File: src/rtl/register_file_if.sv
// register_file_if: write port (we/waddr/wdata) and two read ports (re/raddr in, rdata/valid out) of the register bank
interface register_file_if #(
  parameter int width = 8,
  parameter int awidth = 3
);
  logic we;
  logic [awidth-1:0] waddr;
  logic [width-1:0] wdata;
  logic re_a;
  logic [awidth-1:0] raddr_a;
  logic re_b;
  logic [awidth-1:0] raddr_b;
  logic [width-1:0] rdata_a;
  logic [width-1:0] rdata_b;
  logic valid_a;
  logic valid_b;
  modport master (
    output we, waddr, wdata, re_a, raddr_a, re_b, raddr_b,
    input rdata_a, rdata_b, valid_a, valid_b
  );
  modport slave (
    input we, waddr, wdata, re_a, raddr_a, re_b, raddr_b,
    output rdata_a, rdata_b, valid_a, valid_b
  );
endinterface

File: src/rtl/register_file.sv
// register_file: 1W/2R register bank, entry 0 reads zero, registered reads with write bypass; ports clk, rst (async active-low), bus (slave)
module register_file #(
  parameter int width = 8,
  parameter int depth = 8,
  parameter int awidth = 3
) (
  input logic clk,
  input logic rst,
  register_file_if.slave bus
);
  logic [depth-1:0][width-1:0] mem;
  logic [width-1:0] next_a, next_b, rdata_a, rdata_b;
  logic valid_a, valid_b;
  always_comb begin
    next_a = bus.raddr_a == '0 ? '0 : bus.we && bus.waddr == bus.raddr_a ? bus.wdata : mem[bus.raddr_a];
    next_b = bus.raddr_b == '0 ? '0 : bus.we && bus.waddr == bus.raddr_b ? bus.wdata : mem[bus.raddr_b];
  end
  always_ff @(posedge clk or negedge rst)
    if (!rst) mem <= '0;
    else if (bus.we && bus.waddr != '0) mem[bus.waddr] <= bus.wdata;
  always_ff @(posedge clk or negedge rst)
    if (!rst) begin
      rdata_a <= '0;
      rdata_b <= '0;
      valid_a <= 1'b0;
      valid_b <= 1'b0;
    end else begin
      valid_a <= bus.re_a;
      valid_b <= bus.re_b;
      if (bus.re_a) rdata_a <= next_a;
      if (bus.re_b) rdata_b <= next_b;
    end
  assign bus.rdata_a = rdata_a;
  assign bus.rdata_b = rdata_b;
  assign bus.valid_a = valid_a;
  assign bus.valid_b = valid_b;
endmodule

File: src/flat_wrapper.sv
// flat-port wrapper written by rule: the top's interface ports become plain ports
module register_file_flat 
#(
  parameter int width = 8,
  parameter int depth = 8,
  parameter int awidth = 3
)
  (clk, rst, bus_we, bus_waddr, bus_wdata, bus_re_a, bus_raddr_a, bus_re_b, bus_raddr_b, bus_rdata_a, bus_rdata_b, bus_valid_a, bus_valid_b);
  register_file_if #(.width(width), .awidth(awidth)) bus_i ();
  input logic clk;
  input logic rst;
  input wire logic [$bits(bus_i.we)-1:0] bus_we;
  input wire logic [$bits(bus_i.waddr)-1:0] bus_waddr;
  input wire logic [$bits(bus_i.wdata)-1:0] bus_wdata;
  input wire logic [$bits(bus_i.re_a)-1:0] bus_re_a;
  input wire logic [$bits(bus_i.raddr_a)-1:0] bus_raddr_a;
  input wire logic [$bits(bus_i.re_b)-1:0] bus_re_b;
  input wire logic [$bits(bus_i.raddr_b)-1:0] bus_raddr_b;
  output wire logic [$bits(bus_i.rdata_a)-1:0] bus_rdata_a;
  output wire logic [$bits(bus_i.rdata_b)-1:0] bus_rdata_b;
  output wire logic [$bits(bus_i.valid_a)-1:0] bus_valid_a;
  output wire logic [$bits(bus_i.valid_b)-1:0] bus_valid_b;
  assign bus_i.we = bus_we;
  assign bus_i.waddr = bus_waddr;
  assign bus_i.wdata = bus_wdata;
  assign bus_i.re_a = bus_re_a;
  assign bus_i.raddr_a = bus_raddr_a;
  assign bus_i.re_b = bus_re_b;
  assign bus_i.raddr_b = bus_raddr_b;
  assign bus_rdata_a = bus_i.rdata_a;
  assign bus_rdata_b = bus_i.rdata_b;
  assign bus_valid_a = bus_i.valid_a;
  assign bus_valid_b = bus_i.valid_b;
  register_file #(.width(width), .depth(depth), .awidth(awidth)) u_core (.clk(clk), .rst(rst), .bus(bus_i));
endmodule
File: config.mk
export PLATFORM = asap7
export DESIGN_NAME = register_file_flat
export DESIGN_NICKNAME = d
export VERILOG_FILES = /design/src/rtl/register_file_if.sv /design/src/rtl/register_file.sv /design/src/flat_wrapper.sv
export SDC_FILE = /design/constraint.sdc
export NUM_CORES = 1
export LEC_CHECK = 0
export BUFFER_PORTS_ARGS = -buffer_cell BUFx2_ASAP7_75t_R
export CORE_ASPECT_RATIO = 1.5
export CORE_MARGIN = 0.75
export CORE_UTILIZATION = 62
export CORNER = BC
export CTS_BUF_LIST = BUFx4_ASAP7_75t_R BUFx8_ASAP7_75t_R
export DETAILED_ROUTE_END_ITERATION = 10
export PLACE_DENSITY = 0.9
export REMOVE_ABC_BUFFERS = 1
export SYNTH_ARGS = -nofsm -noshare
export SYNTH_HDL_FRONTEND = slang
export SYNTH_SLANG_ARGS = --single-unit
export TNS_END_PERCENT = 50
File: constraint.sdc
# times in ps, capacitances in fF
create_clock -name clk -period 190 [get_ports clk]
set_clock_uncertainty 15 [all_clocks]
set_input_delay 19 -clock clk [delete_from_list [all_inputs] [get_ports clk]]
set_output_delay 19 -clock clk [all_outputs]
set_load 0.5 [all_outputs]
File: asap7_excerpts/config.mk
# From asap7/config.mk (excerpt)
# A value set with ?= is a default, which the design's own settings replace.
export DONT_USE_CELLS          = *x1p*_ASAP7* *xp*_ASAP7*
export DONT_USE_CELLS          += SDF* ICG*
export PLACE_DENSITY ?= 0.60
export MIN_ROUTING_LAYER       ?= M2
export MIN_CLK_ROUTING_LAYER   ?= M4
export MAX_ROUTING_LAYER       ?= M7
File: asap7_excerpts/tech.lef
# From asap7/lef/asap7_tech_1x_201209.lef (excerpt)
LAYER M2
  TYPE ROUTING ;
  DIRECTION HORIZONTAL ;
  WIDTH 0.018 ;
  PITCH 0.045 0.036 ;
END M2
LAYER M3
  TYPE ROUTING ;
  DIRECTION VERTICAL ;
  PITCH 0.036 ;
  WIDTH 0.018 ;
END M3
LAYER M4
  TYPE ROUTING ;
  DIRECTION HORIZONTAL ;
  PITCH 0.048 ;
  WIDTH 0.024 ;
END M4
LAYER M5
  TYPE ROUTING ;
  DIRECTION VERTICAL ;
  PITCH 0.048 ;
  WIDTH 0.024 ;
END M5
LAYER M6
  TYPE ROUTING ;
  DIRECTION HORIZONTAL ;
  PITCH 0.064 ;
  WIDTH 0.032 ;
END M6
LAYER M7
  TYPE ROUTING ;
  DIRECTION VERTICAL ;
  PITCH 0.064 ;
  WIDTH 0.032 ;
  TYPE ROUTING ;
  DIRECTION VERTICAL ;
END M7
# From asap7/lef/asap7sc7p5t_28_R_1x_220121a.lef (excerpt)
SITE asap7sc7p5t
  CLASS CORE ;
  SIZE 0.054 BY 0.270 ;
END asap7sc7p5t
File: asap7_excerpts/setRC.tcl
# From asap7/setRC.tcl (excerpt)
# kohm/um and fF/um, for estimates until the routed wires are extracted.
set_layer_rc -layer M2 -resistance 4.62311E-02 -capacitance 1.84542E-01
set_layer_rc -layer M3 -resistance 3.63251E-02 -capacitance 1.53955E-01
set_layer_rc -layer M4 -resistance 2.03083E-02 -capacitance 1.89434E-01
set_layer_rc -layer M5 -resistance 1.93005E-02 -capacitance 1.71593E-01
set_layer_rc -layer M6 -resistance 1.18619E-02 -capacitance 1.76146E-01
set_layer_rc -layer M7 -resistance 1.25311E-02 -capacitance 1.47030E-01
set_wire_rc -signal -resistance 3.23151E-02 -capacitance 1.73323E-01
set_wire_rc -clock -resistance 5.13971E-02 -capacitance 1.44549E-01
File: asap7_excerpts/cells.lib
/* Parts of the Liberty data used for synthesis and timing (excerpt, values as in the source). It
   holds, for a selection of cell families, the type with the most total area after synthesis (run
   1). It also covers part of the worst setup path after layout (run 1). Delay tables are given for
   some arcs of that path, cut to the rows and columns near its slews and loads. Of an arc's
   conditions, only those that set its delay on the path are kept. The other tables are samples, cut
   to their first index points. Units and nominal conditions, the same in each file, are given once.
   Everything else is left out. */
/* asap7/lib/NLDM/asap7sc7p5t_AO_RVT_FF_nldm_211120.lib.gz */
library (asap7sc7p5t_AO_RVT_FF_nldm_211120) {
  delay_model : table_lookup;
  capacitive_load_unit (1,ff);
  leakage_power_unit : "1pW";
  time_unit : "1ps";
  voltage_unit : "1V";
  nom_temperature : 0;
  nom_voltage : 0.77;
  operating_conditions (PVT_0P77V_0C) {
    process : 1;
    temperature : 0;
    voltage : 0.77;
  }
  lu_table_template (delay_template_7x7_x1) {
    variable_1 : input_net_transition;
    variable_2 : total_output_net_capacitance;
  }
  power_lut_template (power_template_7x7_x1) {
    variable_1 : input_transition_time;
    variable_2 : total_output_net_capacitance;
  }
  cell (AO21x1_ASAP7_75t_R) {
    area : 0.08748;
    leakage_power () {
      value : 82.0151;
    }
    pin (Y) {
      direction : output;
      function : "(A1 * A2) + (B)";
      internal_power () {
        related_pin : "B";
        when : "(!A1 * !A2)";
        rise_power (power_template_7x7_x1) {
          index_1 ("5, 10");
          index_2 ("0.72, 1.44");
          values ( \
            "0.124563, 0.130423", \
            "0.118582, 0.123404" \
          );
        }
      }
    }
    pin (A1) {
      direction : input;
      capacitance : 0.620008;
    }
    pin (A2) {
      direction : input;
      capacitance : 0.634173;
    }
    pin (B) {
      direction : input;
      capacitance : 0.634463;
    }
  }
  cell (AO222x2_ASAP7_75t_R) {
    area : 0.17496;
    pin (Y) {
      direction : output;
      function : "(A1 * A2) + (B1 * B2) + (C1 * C2)";
      timing () {
        related_pin : "B2";
        timing_sense : positive_unate;
        timing_type : combinational;
        when : "(A1 * !A2 * B1 * !C1 * !C2)";
        cell_rise (delay_template_7x7_x1) {
          index_1 ("5, 10, 20");
          index_2 ("1.44, 2.88");
          values ( \
            "18.8952, 21.6705", \
            "19.8648, 22.6308", \
            "21.8198, 24.5852" \
          );
        }
      }
    }
    pin (A1) {
      direction : input;
      capacitance : 0.612009;
    }
    pin (A2) {
      direction : input;
      capacitance : 0.577875;
    }
    pin (B1) {
      direction : input;
      capacitance : 0.608173;
    }
    pin (B2) {
      direction : input;
      capacitance : 0.561761;
    }
    pin (C1) {
      direction : input;
      capacitance : 0.652363;
    }
    pin (C2) {
      direction : input;
      capacitance : 0.609353;
    }
  }
}
/* asap7/lib/NLDM/asap7sc7p5t_OA_RVT_FF_nldm_211120.lib.gz */
library (asap7sc7p5t_OA_RVT_FF_nldm_211120) {
  lu_table_template (delay_template_7x7_x1) {
    variable_1 : input_net_transition;
    variable_2 : total_output_net_capacitance;
  }
  cell (OA21x2_ASAP7_75t_R) {
    area : 0.10206;
    leakage_power () {
      value : 118.393;
    }
    pin (Y) {
      direction : output;
      function : "(A1 * B) + (A2 * B)";
      timing () {
        related_pin : "B";
        timing_sense : positive_unate;
        timing_type : combinational;
        when : "(A1 * !A2)";
        cell_rise (delay_template_7x7_x1) {
          index_1 ("5, 10, 20, 40");
          index_2 ("1.44, 2.88");
          values ( \
            "16.2206, 18.7715", \
            "17.1387, 19.688", \
            "18.9316, 21.4773", \
            "21.713, 24.3251" \
          );
        }
      }
    }
    pin (A1) {
      direction : input;
      capacitance : 0.618357;
    }
    pin (A2) {
      direction : input;
      capacitance : 0.64849;
    }
    pin (B) {
      direction : input;
      capacitance : 0.636321;
    }
  }
}
/* asap7/lib/NLDM/asap7sc7p5t_SIMPLE_RVT_FF_nldm_211120.lib.gz */
library (asap7sc7p5t_SIMPLE_RVT_FF_nldm_250407) {
  lu_table_template (delay_template_7x7) {
    variable_1 : input_net_transition;
    variable_2 : total_output_net_capacitance;
  }
  cell (AND2x2_ASAP7_75t_R) {
    area : 0.08748;
    pin (Y) {
      direction : output;
      function : "(A * B)";
      timing () {
        related_pin : "A";
        timing_sense : positive_unate;
        timing_type : combinational;
        cell_fall (delay_template_7x7) {
          index_1 ("10, 20, 40");
          index_2 ("1.44, 2.88");
          values ( \
            "16.4898, 18.7461", \
            "19.8157, 22.0731", \
            "25.0816, 27.4386" \
          );
        }
      }
    }
    pin (A) {
      direction : input;
      capacitance : 0.565527;
    }
    pin (B) {
      direction : input;
      capacitance : 0.577011;
    }
  }
}
/* asap7/lib/NLDM/asap7sc7p5t_SEQ_RVT_FF_nldm_220123.lib */
library (asap7sc7p5t_SEQ_RVT_FF_nldm_220123) {
  lu_table_template (delay_template_7x7) {
    variable_1 : input_net_transition;
    variable_2 : total_output_net_capacitance;
  }
  power_lut_template (passive_power_template_7x1) {
    variable_1 : input_transition_time;
  }
  cell (DFFASRHQNx1_ASAP7_75t_R) {
    area : 0.37908;
    leakage_power () {
      value : 190.671;
    }
    pin (QN) {
      direction : output;
      function : "IQN";
      timing () {
        related_pin : "CLK";
        timing_sense : non_unate;
        timing_type : rising_edge;
        cell_fall (delay_template_7x7) {
          index_1 ("5, 10, 20");
          index_2 ("2.88, 5.76, 11.52");
          values ( \
            "46.7566, 56.3899, 71.9257", \
            "48.2945, 57.9249, 73.4601", \
            "51.0991, 60.73, 76.2625" \
          );
        }
      }
    }
    pin (CLK) {
      direction : input;
      capacitance : 0.503152;
      internal_power () {
        when : "(!D * !RESETN * !SETN * !QN)";
        rise_power (passive_power_template_7x1) {
          index_1 ("5, 10, 20");
          values ( \
            "0.3345, 0.32966, 0.324972" \
          );
        }
      }
    }
    pin (D) {
      direction : input;
      capacitance : 0.623429;
    }
    pin (RESETN) {
      direction : input;
      capacitance : 0.802909;
    }
    pin (SETN) {
      direction : input;
      capacitance : 1.16446;
    }
    ff (IQN,IQNN) {
      clear : "!SETN";
      clocked_on : "CLK";
      next_state : "!D";
      preset : "!RESETN";
    }
  }
}
Cells and area after synthesis (run 1), for the excerpt's cell types:

Cells by type
* DFFASRHQNx1: count 74, area 28.052 um^2
* AO21x1: count 75, area 6.561 um^2
* OA21x2: count 38, area 3.878 um^2
* AND2x2: count 38, area 3.324 um^2
* AO222x2: count 11, area 1.925 um^2
* types not in the excerpt (25): count 229, area 20.879 um^2
* total: count 465, area 64.619 um^2

Cell delays on the worst setup path of the routed design (run 1):

With extracted wires. A load is pins plus wire; the timer also models wire resistance, so a delay can differ from the table's value at that load.

* kind: register to register
* launch clock arrival: 47.7 ps

Arcs
* DFFASRHQNx1: timing arc CLK to QN, transitions rise to fall, input wire delay 0.0 ps, input transition 18.4 ps, fanout 3, output load 3.16 fF, cell delay 51.4 ps
* AND2x2: timing arc A to Y, transitions fall to fall, input wire delay 0.6 ps, input transition 29.0 ps, fanout 1, output load 0.92 fF, cell delay 21.3 ps
* AO21x1: timing arc B to Y, transitions fall to fall, input wire delay 0.1 ps, input transition 6.5 ps, fanout 1, output load 1.54 fF, cell delay 17.7 ps
* AOI22x1: timing arc A2 to Y, transitions fall to rise, input wire delay 0.1 ps, input transition 11.6 ps, fanout 1, output load 0.80 fF, cell delay 10.4 ps
* OA21x2: timing arc B to Y, transitions rise to rise, input wire delay 0.1 ps, input transition 18.0 ps, fanout 1, output load 1.21 fF, cell delay 18.1 ps
* AO222x2: timing arc B2 to Y, transitions rise to rise, input wire delay 0.2 ps, input transition 8.1 ps, fanout 1, output load 0.82 fF, cell delay 18.3 ps

* data arrival time: 186.1 ps
* data required time: 209.9 ps
* path slack: 23.9 ps

==> out/summary.log, run 1 <==
INFO  placement      post-dp-hpwl=1.01mm
INFO  run            maxCapViolations=0
INFO  timing         finalHoldViolCount=0
INFO  critical_path  critPathLaunchType=register
INFO  drt            route.detailed.wl_per_inst=1.90µm
INFO  floorplan      coreArea=103µm²
INFO  synthesis      syn-instance-count=465
INFO  power_and_ir_drop irDropWorstVdd=5.80mV
INFO  outcome        outcome=finished clean
INFO  timing         finalMaxSlewViolations=0
INFO  clocking       clkLatencyLatePin=48ps
INFO  grt            grt_first_pass_wirelength=2.13mm
INFO  timing         totalNegativeSetupSlack=0ps
INFO  grt            aggregate_global_route_resource_usage=12.1%
INFO  critical_path  worst_ep_required_time=210ps
INFO  critical_path  worst-path-max-fanout=3
INFO  floorplan      fp.dieH=14.0µm
INFO  synthesis      postSynthRegisterBits=74
INFO  cells_and_area antennaDiodeCount=0
INFO  drt            routed-via-count=4912
INFO  grt            m2_usage=25.0%
INFO  timing         finalCriticalPeriod=166ps
INFO  floorplan      start_util=62.6%
INFO  grt            grt_util_m3=27.2%
INFO  synthesis      synthesis.area_per_instance=0.139µm²
INFO  timing         max_slew.worst_pin.slew=70.8ps
INFO  synthesis      synth_warnings=1
INFO  power_and_ir_drop power.internal=1.12mW
INFO  synthesis      largest_area_contributor_in_the_netlist=DFFASRHQNx1_ASAP7_75t_R
INFO  clocking       cts.sinks=74
INFO  critical_path  critical-path-slowest-cell=DFFASRHQNx1_ASAP7_75t_R
INFO  synthesis      synth.area.top_cells=DFFASRHQNx1_ASAP7_75t_R 43%, AO21x1_ASAP7_75t_R 10%, OA21x2_ASAP7_75t_R 6.0%, NAND2x1_ASAP7_75t_R 5.4%, AND2x2_ASAP7_75t_R 5.1%
INFO  power_and_ir_drop power.leakage=37.3nW
INFO  clocking       cts-htree-levels=3
INFO  critical_path  crit_path_max_incr_delay=51ps
INFO  timing         setup_viol_count_final=0
INFO  floorplan      core.rowCount=46
INFO  synthesis      synth.lib_cells_used.distinct=30
INFO  drt            route.final.wire_length=1.33mm
INFO  synthesis      ys.flop_type=DFFASRHQNx1_ASAP7_75t_R
INFO  power_and_ir_drop power_switching=0.577mW
INFO  clocking       clkSlewWorstSetupHoldPaths=18ps
INFO  drt            antenna_left=0
INFO  synthesis      synth_compound_area_share=27.7%
INFO  critical_path  crit_type=register to register
INFO  cells_and_area design_area=76.2µm²
INFO  synthesis      synth_simple_gate_area_share=18.5%
INFO  cells_and_area final_layout_size_suffix_gt1_share=36.5%
INFO  power_and_ir_drop p_sw_share=34.0%
INFO  clocking       cts-buffers-inserted=9
INFO  hold_path      worstHoldPathType=primary input to register
INFO  power_and_ir_drop seq_power_share=45.0%
INFO  power_and_ir_drop share_clk_of_total_power=20.8%
INFO  drt            route.detailed.vias_per_inst=6.99
INFO  timing         rsz_0062_raised_after_global_routing=no
INFO  floorplan      floorplan.die_area=138µm²
INFO  critical_path  cpLargestDelayFamily=compound AO/OA/AOI/OAI gates
INFO  power_and_ir_drop power_per_cell_area=22200nW/µm²
INFO  cells_and_area most_frequent_standard_cell_in_the_layout_excluding_fill_and_tap_cells=AO21x1_ASAP7_75t_R
INFO  grt            global_route_hottest_layer=M3
INFO  cells_and_area postLayoutCoreUtil=73.8%
INFO  timing         post-route-period-util=87.4%
INFO  clocking       cts-root-to-sink-buffers=2
INFO  drt            drtPass1Iterations=4
INFO  cells_and_area layout-area-overhead-vs-synth=18.0%
INFO  grt            number_of_global_route_vias_before_repair=4494
INFO  cells_and_area mostFrequentLayoutCells=75 x AO21x1_ASAP7_75t_R, 74 x DFFASRHQNx1_ASAP7_75t_R, 74 x TIEHIx1_ASAP7_75t_R, 70 x BUFx2_ASAP7_75t_R, 46 x INVx1_ASAP7_75t_R
INFO  synthesis      synth_largest_type_area_fraction=43.4%
INFO  placement      input_output_buffers=39
INFO  grt            gr-total-overflow=0
INFO  floorplan      die_x=9.84µm
INFO  timing         fmax=6020MHz
INFO  clocking       cts_tree=done
INFO  timing         slew-limit-headroom=77.9%
INFO  synthesis      largest_family_of_logic_cells_by_synthesized_area=compound AO/OA/AOI/OAI gates
INFO  critical_path  cp_cell_sequence=AND2x2 -> AO21x1 -> AOI22x1 -> OA21x2 -> AO222x2
INFO  placement      gp_routability_congestion=0.636
INFO  floorplan      num_io_pins=40
INFO  synthesis      postSynth.asyncResetShare=100%
INFO  synthesis      synth.cell_area=64.6µm²
INFO  grt            pin_count_of_the_biggest_net_entering_global_routing=29
INFO  synthesis      ys_seq_area_share=43.4%
INFO  synthesis      post_synth_fa_ha_maj_area_fraction=0%
INFO  power_and_ir_drop combPwrFrac=34.2%
INFO  clocking       clock_tree.root_cell=BUFx4_ASAP7_75t_R
INFO  critical_path  critPathBufInv=0
INFO  cells_and_area final_nets=628
INFO  grt            grt_util_m4=2.61%
INFO  clocking       post_cts_setup_repair_buffer_count=0
INFO  critical_path  worst_endpoint_data_arrival_time=186ps
INFO  synthesis      post_synthesis_xor_xnor_area_fraction=1.62%
INFO  critical_path  critPathCaptureType=register
INFO  drt            drt_first_iter_violations=124
INFO  drt            route.detailed.drc=0
INFO  placement      placed_cell_area=72.5µm²
-- logic make-up after synthesis --
logic type / after synthesis
AO/OA/AOI/OAI: 165
AND/OR/NAND/NOR: 132
buffers and inverters: 87
flip-flops: 74
XOR/XNOR: 6
other: 1
-- area by class of cell --
| class | count | area (µm²) |
|---|---|---|
| sequential | 74 | 28.1 |
| clock buffer | 9 | 0.919 |
| fill | 493 | 27.1 |
| clock inverter | 7 | 0.539 |
| multi-input combinational | 303 | 30.9 |
| inverter | 49 | 2.20 |
| tap | 92 | 2.68 |
| tie | 74 | 3.24 |
| timing repair buffer | 95 | 7.70 |
-- synth_stat cells (6+ instances only) --
master,count
AO222x2_ASAP7_75t_R,11
XNOR2x1_ASAP7_75t_R,6
NOR2x1_ASAP7_75t_R,34
AO221x1_ASAP7_75t_R,7
INVx1_ASAP7_75t_R,46
AO21x1_ASAP7_75t_R,75
OA211x2_ASAP7_75t_R,13
AND2x2_ASAP7_75t_R,38
AOI22x1_ASAP7_75t_R,15
OA21x2_ASAP7_75t_R,38
DFFASRHQNx1_ASAP7_75t_R,74
NAND2x1_ASAP7_75t_R,40
BUFx3_ASAP7_75t_R,15
BUFx2_ASAP7_75t_R,17
BUFx6f_ASAP7_75t_R,6
-- worst reg2reg max path: cells and delay by family (launching register included) --
| family | cells | stage delay [ps] |
|---|---|---|
| AO/OA/AOI/OAI | 4 | 65 |
| flip-flops | 1 | 51 |
| AND/OR/NAND/NOR | 1 | 22 |
-- power by group through the flow --
| stage | Sequential [mW] | Combinational [mW] | Clock [mW] |
|---|---|---|---|
| 3_3_place_gp | 0.770 | 0.549 | 0 |
| 4_1_cts | 0.761 | 0.575 | 0.351 |
| 2_1_floorplan | 0.758 | 0.434 | 0 |
| 6_report | 0.762 | 0.580 | 0.353 |
| 5_1_grt | 0.767 | 0.603 | 0.368 |
| 3_5_place_dp | 0.774 | 0.560 | 0 |
-- registers in the layout, indices dropped and copies added (netlist names) --
name,count
u_core.bus.rdata_a,8
u_core.bus.rdata_b,8
u_core.bus.valid_a,1
u_core.bus.valid_b,1
u_core.mem,56
-- repair_timing --
action                                 4_1_cts  5_1_grt
hold buffers                                31        0
gates resized for setup                      0        0
endpoints found under the hold margin       97        0
-- metrics by stage --
| step | total power, mW | setup WS, ps | std cells | hold WS, ps |
|---|---|---|---|---|
| after floorplan | 1.19 | 34.3 | 500 | -12.9 |
| after global placement | 1.32 | 12.3 | 656 | 8.82 |
| after detailed placement | 1.33 | 10.7 | 656 | 9.04 |
| after CTS | 1.69 | 24.5 | 703 | 1.37 |
| final | 1.69 | 23.9 | 703 | 2.54 |
| after global routing | 1.74 | 20.4 | 703 | 1.20 |
-- path summary, 6_finish.rpt --
check                               start                     to  slack, ps  depth (start not counted)
setup / recovery           u_core.mem[58]  u_core.bus.rdata_a[2]         24                          5
hold / removal               bus_wdata[0]  u_core.bus.rdata_a[0]          3                          5
setup reg to reg           u_core.mem[58]  u_core.bus.rdata_a[2]         24                          5
hold reg to reg            u_core.mem[21]         u_core.mem[21]         34                          2
max in group asynchronous             rst  u_core.bus.rdata_b[0]        124                          5
min in group asynchronous             rst         u_core.mem[32]          3                          5
-- metal layers --
metal	routed length, µm	part of all wire (%)
M7	0	0
M3	734	55
M6	0	0
M5	42	3.1
M2	407	31
M4	149	11
Power figures use the tool's default switching activity.
==> run 2, diff against run 1 <==
BUFFER_PORTS_ARGS = unset   (was -buffer_cell BUFx2_ASAP7_75t_R)
CORE_UTILIZATION = 65   (was 62)
DONT_BUFFER_PORTS = 1   (was unset)
==> out/summary.log, run 2 (synthesis gave the netlist of run 1 again) <==
INFO  placement      placed_cell_area=67.5µm² [-6.9%]
INFO  timing         max_slew.worst_pin.slew=237ps [+166 ps]
INFO  grt            aggregate_global_route_resource_usage=13.5% [+1.4 points]
INFO  floorplan      start_util=65.7% [+3.1 points]
INFO  critical_path  reg2reg_slack=4ps [-19 ps]
INFO  drt            wl_m2=395µm [-2.9%]
INFO  critical_path  worst_ep_required_time=220ps [+10 ps]
INFO  critical_path  worst_endpoint_data_arrival_time=215ps [+29 ps]
INFO  drt            route.detailed.drc=0 [unchanged]
INFO  clocking       cts_tree=done
INFO  critical_path  critPathCaptureType=register
INFO  power_and_ir_drop power.leakage=35.4nW [-5.0%]
INFO  cells_and_area mostFrequentLayoutCells=75 x AO21x1_ASAP7_75t_R, 74 x DFFASRHQNx1_ASAP7_75t_R, 74 x TIEHIx1_ASAP7_75t_R, 69 x BUFx2_ASAP7_75t_R, 46 x INVx1_ASAP7_75t_R
INFO  drt            drtPass1Iterations=4 [unchanged]
INFO  cells_and_area layout-area-overhead-vs-synth=14.7%
INFO  cells_and_area final_layout_size_suffix_gt1_share=34.3% [-2.1 points]
INFO  floorplan      core.rowCount=45 [-2.2%]
INFO  power_and_ir_drop power_per_cell_area=22700nW/µm² [+2.2%]
INFO  timing         finalHoldViolCount=0 [unchanged]
INFO  clocking       cts-htree-levels=3 [unchanged]
INFO  cells_and_area design_area=74.1µm² [-2.8%]
INFO  grt            number_of_global_route_vias_before_repair=4498 [+0.089%]
INFO  drt            route.final.wire_length=1.41mm [+5.4%]
INFO  cells_and_area largest_register_ff_count=56 [unchanged]
INFO  clocking       cts.sinks=74 [unchanged]
INFO  drt            routed-via-count=4905 [-0.14%]
INFO  critical_path  crit_type=register to register
INFO  hold_path      worstHoldPathType=primary input to register
INFO  floorplan      die_x=9.64µm [-2.0%]
INFO  timing         post-route-period-util=97.7% [+10 points]
INFO  drt            m3RoutedLength=747µm [+1.8%]
INFO  clocking       clkLatencyLatePin=48ps [about the same]
INFO  floorplan      floorplan.die_area=132µm² [-4.0%]
INFO  floorplan      num_io_pins=40 [unchanged]
INFO  outcome        outcome=finished clean
INFO  critical_path  critPathLaunchType=register
INFO  grt            gr-total-overflow=0 [unchanged]
INFO  clocking       clock_tree.root_cell=BUFx4_ASAP7_75t_R
INFO  drt            drt_first_iter_violations=106 [-15%]
INFO  drt            route.detailed.vias_per_inst=7.20 [+3.1%]
INFO  cells_and_area final_nets=608 [-3.2%]
INFO  grt            grt_first_pass_wirelength=2.22mm [+4.5%]
INFO  power_and_ir_drop irDropWorstVdd=4.87mV [-16%]
INFO  timing         fmax=5390MHz [-10%]
INFO  clocking       cts-root-to-sink-buffers=2 [unchanged]
INFO  cells_and_area biggestRegsByFlops=u_core.mem x56, u_core.bus.rdata_a x8, u_core.bus.rdata_b x8
INFO  floorplan      coreArea=98.4µm² [-4.7%]
INFO  placement      input_output_buffers=0 [-100%]
INFO  timing         finalCriticalPeriod=186ps [+19.4 ps]
INFO  clocking       post_cts_resize_count=0 [unchanged]
INFO  drt            wl_m4=208µm [+40%]
INFO  timing         finalMaxSlewViolations=0 [unchanged]
INFO  cells_and_area antennaDiodeCount=0 [unchanged]
INFO  cells_and_area max_flop_register=u_core.mem
INFO  clocking       post_cts_setup_repair_buffer_count=0 [unchanged]
INFO  clocking       clkSlewWorstSetupHoldPaths=17ps [about the same]
INFO  placement      gp_routability_congestion=0.632 [-0.60%]
INFO  clocking       cts-buffers-inserted=9 [unchanged]
INFO  critical_path  worst-path-max-fanout=3 [unchanged]
INFO  grt            pin_count_of_the_biggest_net_entering_global_routing=75 [+160%]
INFO  cells_and_area most_frequent_standard_cell_in_the_layout_excluding_fill_and_tap_cells=AO21x1_ASAP7_75t_R
INFO  placement      post-dp-hpwl=912µm [-9.6%]
INFO  timing         setup_viol_count_final=0 [unchanged]
INFO  timing         totalNegativeSetupSlack=0ps [unchanged]
INFO  timing         slew-limit-headroom=26.0% [-52 points]
INFO  drt            route.detailed.wl_per_inst=2.06µm [+8.8%]
INFO  timing         rsz_0062_raised_after_global_routing=no
INFO  run            maxCapViolations=0 [unchanged]
INFO  drt            antenna_left=0 [unchanged]
INFO  floorplan      fp.dieH=13.7µm [-2.1%]
[run 2: cell count changes in the layout (fill, tap and decap cells not counted), sizes merged]
cell,change
BUF,-18
INV,-2
[run 2: final timing paths]
check                                from                    end  cells after the start
setup / recovery           u_core.mem[22]  u_core.bus.rdata_b[6]                      7
hold / removal               bus_waddr[2]  u_core.bus.rdata_a[0]                      5
setup reg to reg           u_core.mem[22]  u_core.bus.rdata_b[6]                      7
hold reg to reg             u_core.mem[9]          u_core.mem[9]                      2
max in group asynchronous             rst         u_core.mem[27]                      1
min in group asynchronous             rst         u_core.mem[42]                      1
[run 2: through the flow]
stage | utilization (%) | hold WS (ps) | power [mW] | cells | worst slack, ps
finish | 75.3 | 1.51 | 1.68 | 681 | 4.44
global route | 75.3 | 0.556 | 1.73 | 681 | 2.62
CTS | 75.2 | 0.251 | 1.67 | 679 | 6.24
detailed placement | 68.6 | -12.1 | 1.24 | 596 | 29.4
global placement | 68.6 | -11.8 | 1.23 | 596 | 31.0
floorplan | - | -12.9 | 1.19 | 500 | 34.3
[run 2: per-layer routing]
metal | GRT usage (%) | part of all wire, %
M4 | 3.42 | 15
M7 | 0 | 0
M6 | 0 | 0
M3 | 28.6 | 53
M5 | 4.55 | 3.9
M2 | 29.2 | 28
[run 2: cell type report]
type / count / area, µm²
flip-flops and latches: 74 / 28.1
fillers: 460 / 24.3
tie cells: 74 / 3.24
inverters: 49 / 2.20
multi-input cells: 303 / 30.9
clock buffers: 11 / 1.20
repair buffers: 75 / 5.55
well taps: 90 / 2.62
clock inverters: 5 / 0.350
[run 2: critical path: stages (launching register included)]
cell	delay (ps)
DFFASRHQNx1_ASAP7_75t_R	52
NOR2x1_ASAP7_75t_R	13
AO21x1_ASAP7_75t_R	17
AO221x1_ASAP7_75t_R	22
BUFx2_ASAP7_75t_R	14
AO32x1_ASAP7_75t_R	19
AO21x2_ASAP7_75t_R	18
BUFx2_ASAP7_75t_R	13
[run 2: timing repair]
item / CTS / global route
endpoints found under the hold margin: 148 / 7
hold buffers: 67 / 2
endpoints found under the setup margin: 0 / 0
[run 2: power breakdown]
part           switching [mW]  internal [mW]
Sequential              0.101          0.662
Combinational           0.237          0.312
Clock                   0.210          0.161
==> run 3, diff against run 2 <==
HOLD_SLACK_MARGIN = 8.0   (was unset)
==> out/summary.log, run 3 (synthesis gave the netlist of run 1 again) <==
INFO  cells_and_area antennaDiodeCount=0 [unchanged]
INFO  cells_and_area layout-area-overhead-vs-synth=18.3%
INFO  clocking       post_cts_setup_repair_buffer_count=0 [unchanged]
INFO  power_and_ir_drop p_sw_share=33.1% [+0.51 points]
INFO  grt            aggregate_global_route_resource_usage=14.8% [+1.4 points]
INFO  clocking       clock_tree.root_cell=BUFx4_ASAP7_75t_R
INFO  placement      gp_routability_congestion=0.632 [unchanged]
INFO  drt            route.detailed.drc=0 [unchanged]
INFO  clocking       cts-htree-levels=3 [unchanged]
INFO  floorplan      start_util=65.7% [unchanged]
INFO  cells_and_area fillerInstances=431 [-6.3%]
INFO  timing         fmax=5330MHz [-1.0%]
INFO  drt            wl_m2=413µm [+4.6%]
INFO  placement      post-dp-hpwl=912µm [unchanged]
INFO  timing         rsz_0062_raised_after_global_routing=no
INFO  timing         max_slew.worst_pin.slew=247ps [+9.71 ps]
INFO  drt            route.detailed.wl_per_inst=2.16µm [+4.7%]
INFO  power_and_ir_drop power=1.74mW [+3.4%]
INFO  timing         totalNegativeSetupSlack=0ps [unchanged]
INFO  timing         finalCriticalPeriod=188ps [+1.96 ps]
INFO  clocking       cts.sinks=74 [unchanged]
INFO  cells_and_area biggestRegsByFlops=u_core.mem x56, u_core.bus.rdata_a x8, u_core.bus.rdata_b x8
INFO  grt            gr-total-overflow=0 [unchanged]
INFO  run            maxCapViolations=0 [unchanged]
INFO  power_and_ir_drop share_clk_of_total_power=21.4% [-0.6 points]
INFO  clocking       cts_tree=done
INFO  power_and_ir_drop power.internal=1.16mW [+2.6%]
INFO  critical_path  cp_cell_sequence=NOR2x1 -> AO21x1 -> AO221x1 -> BUFx2 -> AO32x1 -> BUFx2 -> AO21x2
INFO  grt            grt_first_pass_wirelength=2.42mm [+8.9%]
INFO  floorplan      core.rowCount=45 [unchanged]
INFO  drt            m3RoutedLength=816µm [+9.2%]
INFO  cells_and_area multi_input_area=30.9µm² [unchanged]
INFO  drt            wl_m4=229µm [+10%]
INFO  critical_path  critical-path-slowest-cell=DFFASRHQNx1_ASAP7_75t_R
INFO  critical_path  worst_ep_required_time=219ps [about the same]
INFO  timing         post-route-period-util=98.7% [+1.0 points]
INFO  clocking       cts-buffers-inserted=9 [unchanged]
INFO  power_and_ir_drop power.leakage=36.8nW [+4.1%]
INFO  floorplan      floorplan.die_area=132µm² [unchanged]
INFO  timing         slew-limit-headroom=22.9% [-3.0 points]
INFO  timing         finalHoldViolCount=0 [unchanged]
INFO  placement      input_output_buffers=0 [unchanged]
INFO  critical_path  crit_path_max_incr_delay=52ps [about the same]
INFO  clocking       clkLatencyLatePin=48ps [about the same]
INFO  cells_and_area final_nets=640 [+5.3%]
INFO  clocking       cts-root-to-sink-buffers=2 [unchanged]
INFO  cells_and_area regArea=28.1µm² [unchanged]
INFO  outcome        outcome=finished clean
INFO  grt            pin_count_of_the_biggest_net_entering_global_routing=75 [unchanged]
INFO  cells_and_area max_flop_register=u_core.mem
INFO  floorplan      num_io_pins=40 [unchanged]
INFO  drt            antenna_left=0 [unchanged]
INFO  cells_and_area largest_register_ff_count=56 [unchanged]
INFO  floorplan      coreArea=98.4µm² [unchanged]
INFO  critical_path  critPathCaptureType=register
INFO  cells_and_area final_layout_size_suffix_gt1_share=37.7% [+3.4 points]
INFO  drt            route.detailed.vias_per_inst=7.30 [+1.4%]
INFO  drt            drt_first_iter_violations=136 [+28%]
INFO  grt            number_of_global_route_vias_before_repair=4788 [+6.4%]
INFO  clocking       clkSlewWorstSetupHoldPaths=17ps [about the same]
INFO  timing         finalMaxSlewViolations=0 [unchanged]
INFO  critical_path  critPathLaunchType=register
INFO  power_and_ir_drop seq_power_share=43.9% [-1.4 points]
INFO  cells_and_area mostFrequentLayoutCells=101 x BUFx2_ASAP7_75t_R, 75 x AO21x1_ASAP7_75t_R, 74 x DFFASRHQNx1_ASAP7_75t_R, 74 x TIEHIx1_ASAP7_75t_R, 46 x INVx1_ASAP7_75t_R
INFO  power_and_ir_drop irDropWorstVdd=4.97mV [+2.2%]
INFO  cells_and_area design_area=76.4µm² [+3.1%]
INFO  critical_path  timing.critical_path.mode_cell=BUFx2_ASAP7_75t_R
INFO  cells_and_area most_frequent_standard_cell_in_the_layout_excluding_fill_and_tap_cells=BUFx2_ASAP7_75t_R
INFO  placement      dpl.cell_count=596 [unchanged]
INFO  floorplan      fp.dieH=13.7µm [unchanged]
INFO  power_and_ir_drop power_per_cell_area=22800nW/µm² [+0.25%]
INFO  placement      placed_cell_area=67.5µm² [unchanged]
INFO  floorplan      die_x=9.64µm [unchanged]
INFO  critical_path  crit_type=register to register
INFO  cells_and_area postLayoutCoreUtil=77.7% [+2.4 points]
INFO  timing         setup_viol_count_final=0 [unchanged]
INFO  critical_path  worst_endpoint_data_arrival_time=217ps [+2 ps]
INFO  drt            route.final.wire_length=1.54mm [+9.6%]
INFO  hold_path      worstHoldPathType=primary input to register
INFO  power_and_ir_drop power_switching=0.576mW [+5.0%]
INFO  drt            drtPass1Iterations=4 [unchanged]
INFO  drt            routed-via-count=5208 [+6.2%]
INFO  power_and_ir_drop combPwrFrac=34.7% [+2.1 points]
INFO  cells_and_area final-instance-count-excl-fill=713 [+4.7%]
INFO  critical_path  worst-path-max-fanout=3 [unchanged]
==> run 3: routing by layer <==
metal	global-route usage [%]	share of wire [%]	up-vias
M4	3.87	15	99
M2	31.2	27	2719
M5	5.42	5.1	2
M7	0	0	-
M1	-	-	1809
M6	0	0.065	0
M3	31.7	53	579
==> run 3: final cells by class <==
cell class,count,share of cell area [%]
multi-input combinational,303,40.4
sequential,74,36.7
timing repair buffer,107,10.3
tie,74,4.23
tap,90,3.43
inverter,49,2.88
clock buffer,11,1.56
clock inverter,5,0.458
==> run 3: per-stage QoR <==
stage	setup WS (ps)	hold WS, ps
floorplan	34.3	-12.9
global placement	31.0	-11.8
detailed placement	29.4	-12.1
CTS	6.12	8.84
global route	0.0413	8.57
finish	2.47	10.4
==> run 3: worst max-delay path: cells and delay by family (launching register included) <==
family | cells | cell delay, ps
compound gates | 4 | 76
buf+inv | 2 | 28
flops | 1 | 52
simple gates | 1 | 13
==> run 3: final timing paths <==
| check | from | endpoint | slack, ps | cells after the start |
|---|---|---|---|---|
| max | u_core.mem[22] | u_core.bus.rdata_b[6] | 2 | 7 |
| min | bus_raddr_a[0] | u_core.bus.rdata_a[3] | 10 | 4 |
| max reg2reg | u_core.mem[22] | u_core.bus.rdata_b[6] | 2 | 7 |
| min reg2reg | u_core.mem[13] | u_core.mem[13] | 34 | 2 |
| max in group asynchronous | rst | u_core.mem[16] | 96 | 2 |
| min in group asynchronous | rst | u_core.mem[63] | 13 | 2 |
==> run 3: repair_timing <==
action / in CTS / in global routing
hold buffers: 101 / 0
hold endpoints to repair: 148 / 0
gates resized for setup: 0 / 0
==> run 3: power by group through the flow <==
stage	Sequential, mW	Combinational [mW]	Clock, mW
after global placement	0.768	0.461	0
final	0.764	0.605	0.372
after global routing	0.769	0.625	0.391
after floorplan	0.758	0.434	0
after CTS	0.761	0.590	0.369
after detailed placement	0.772	0.468	0
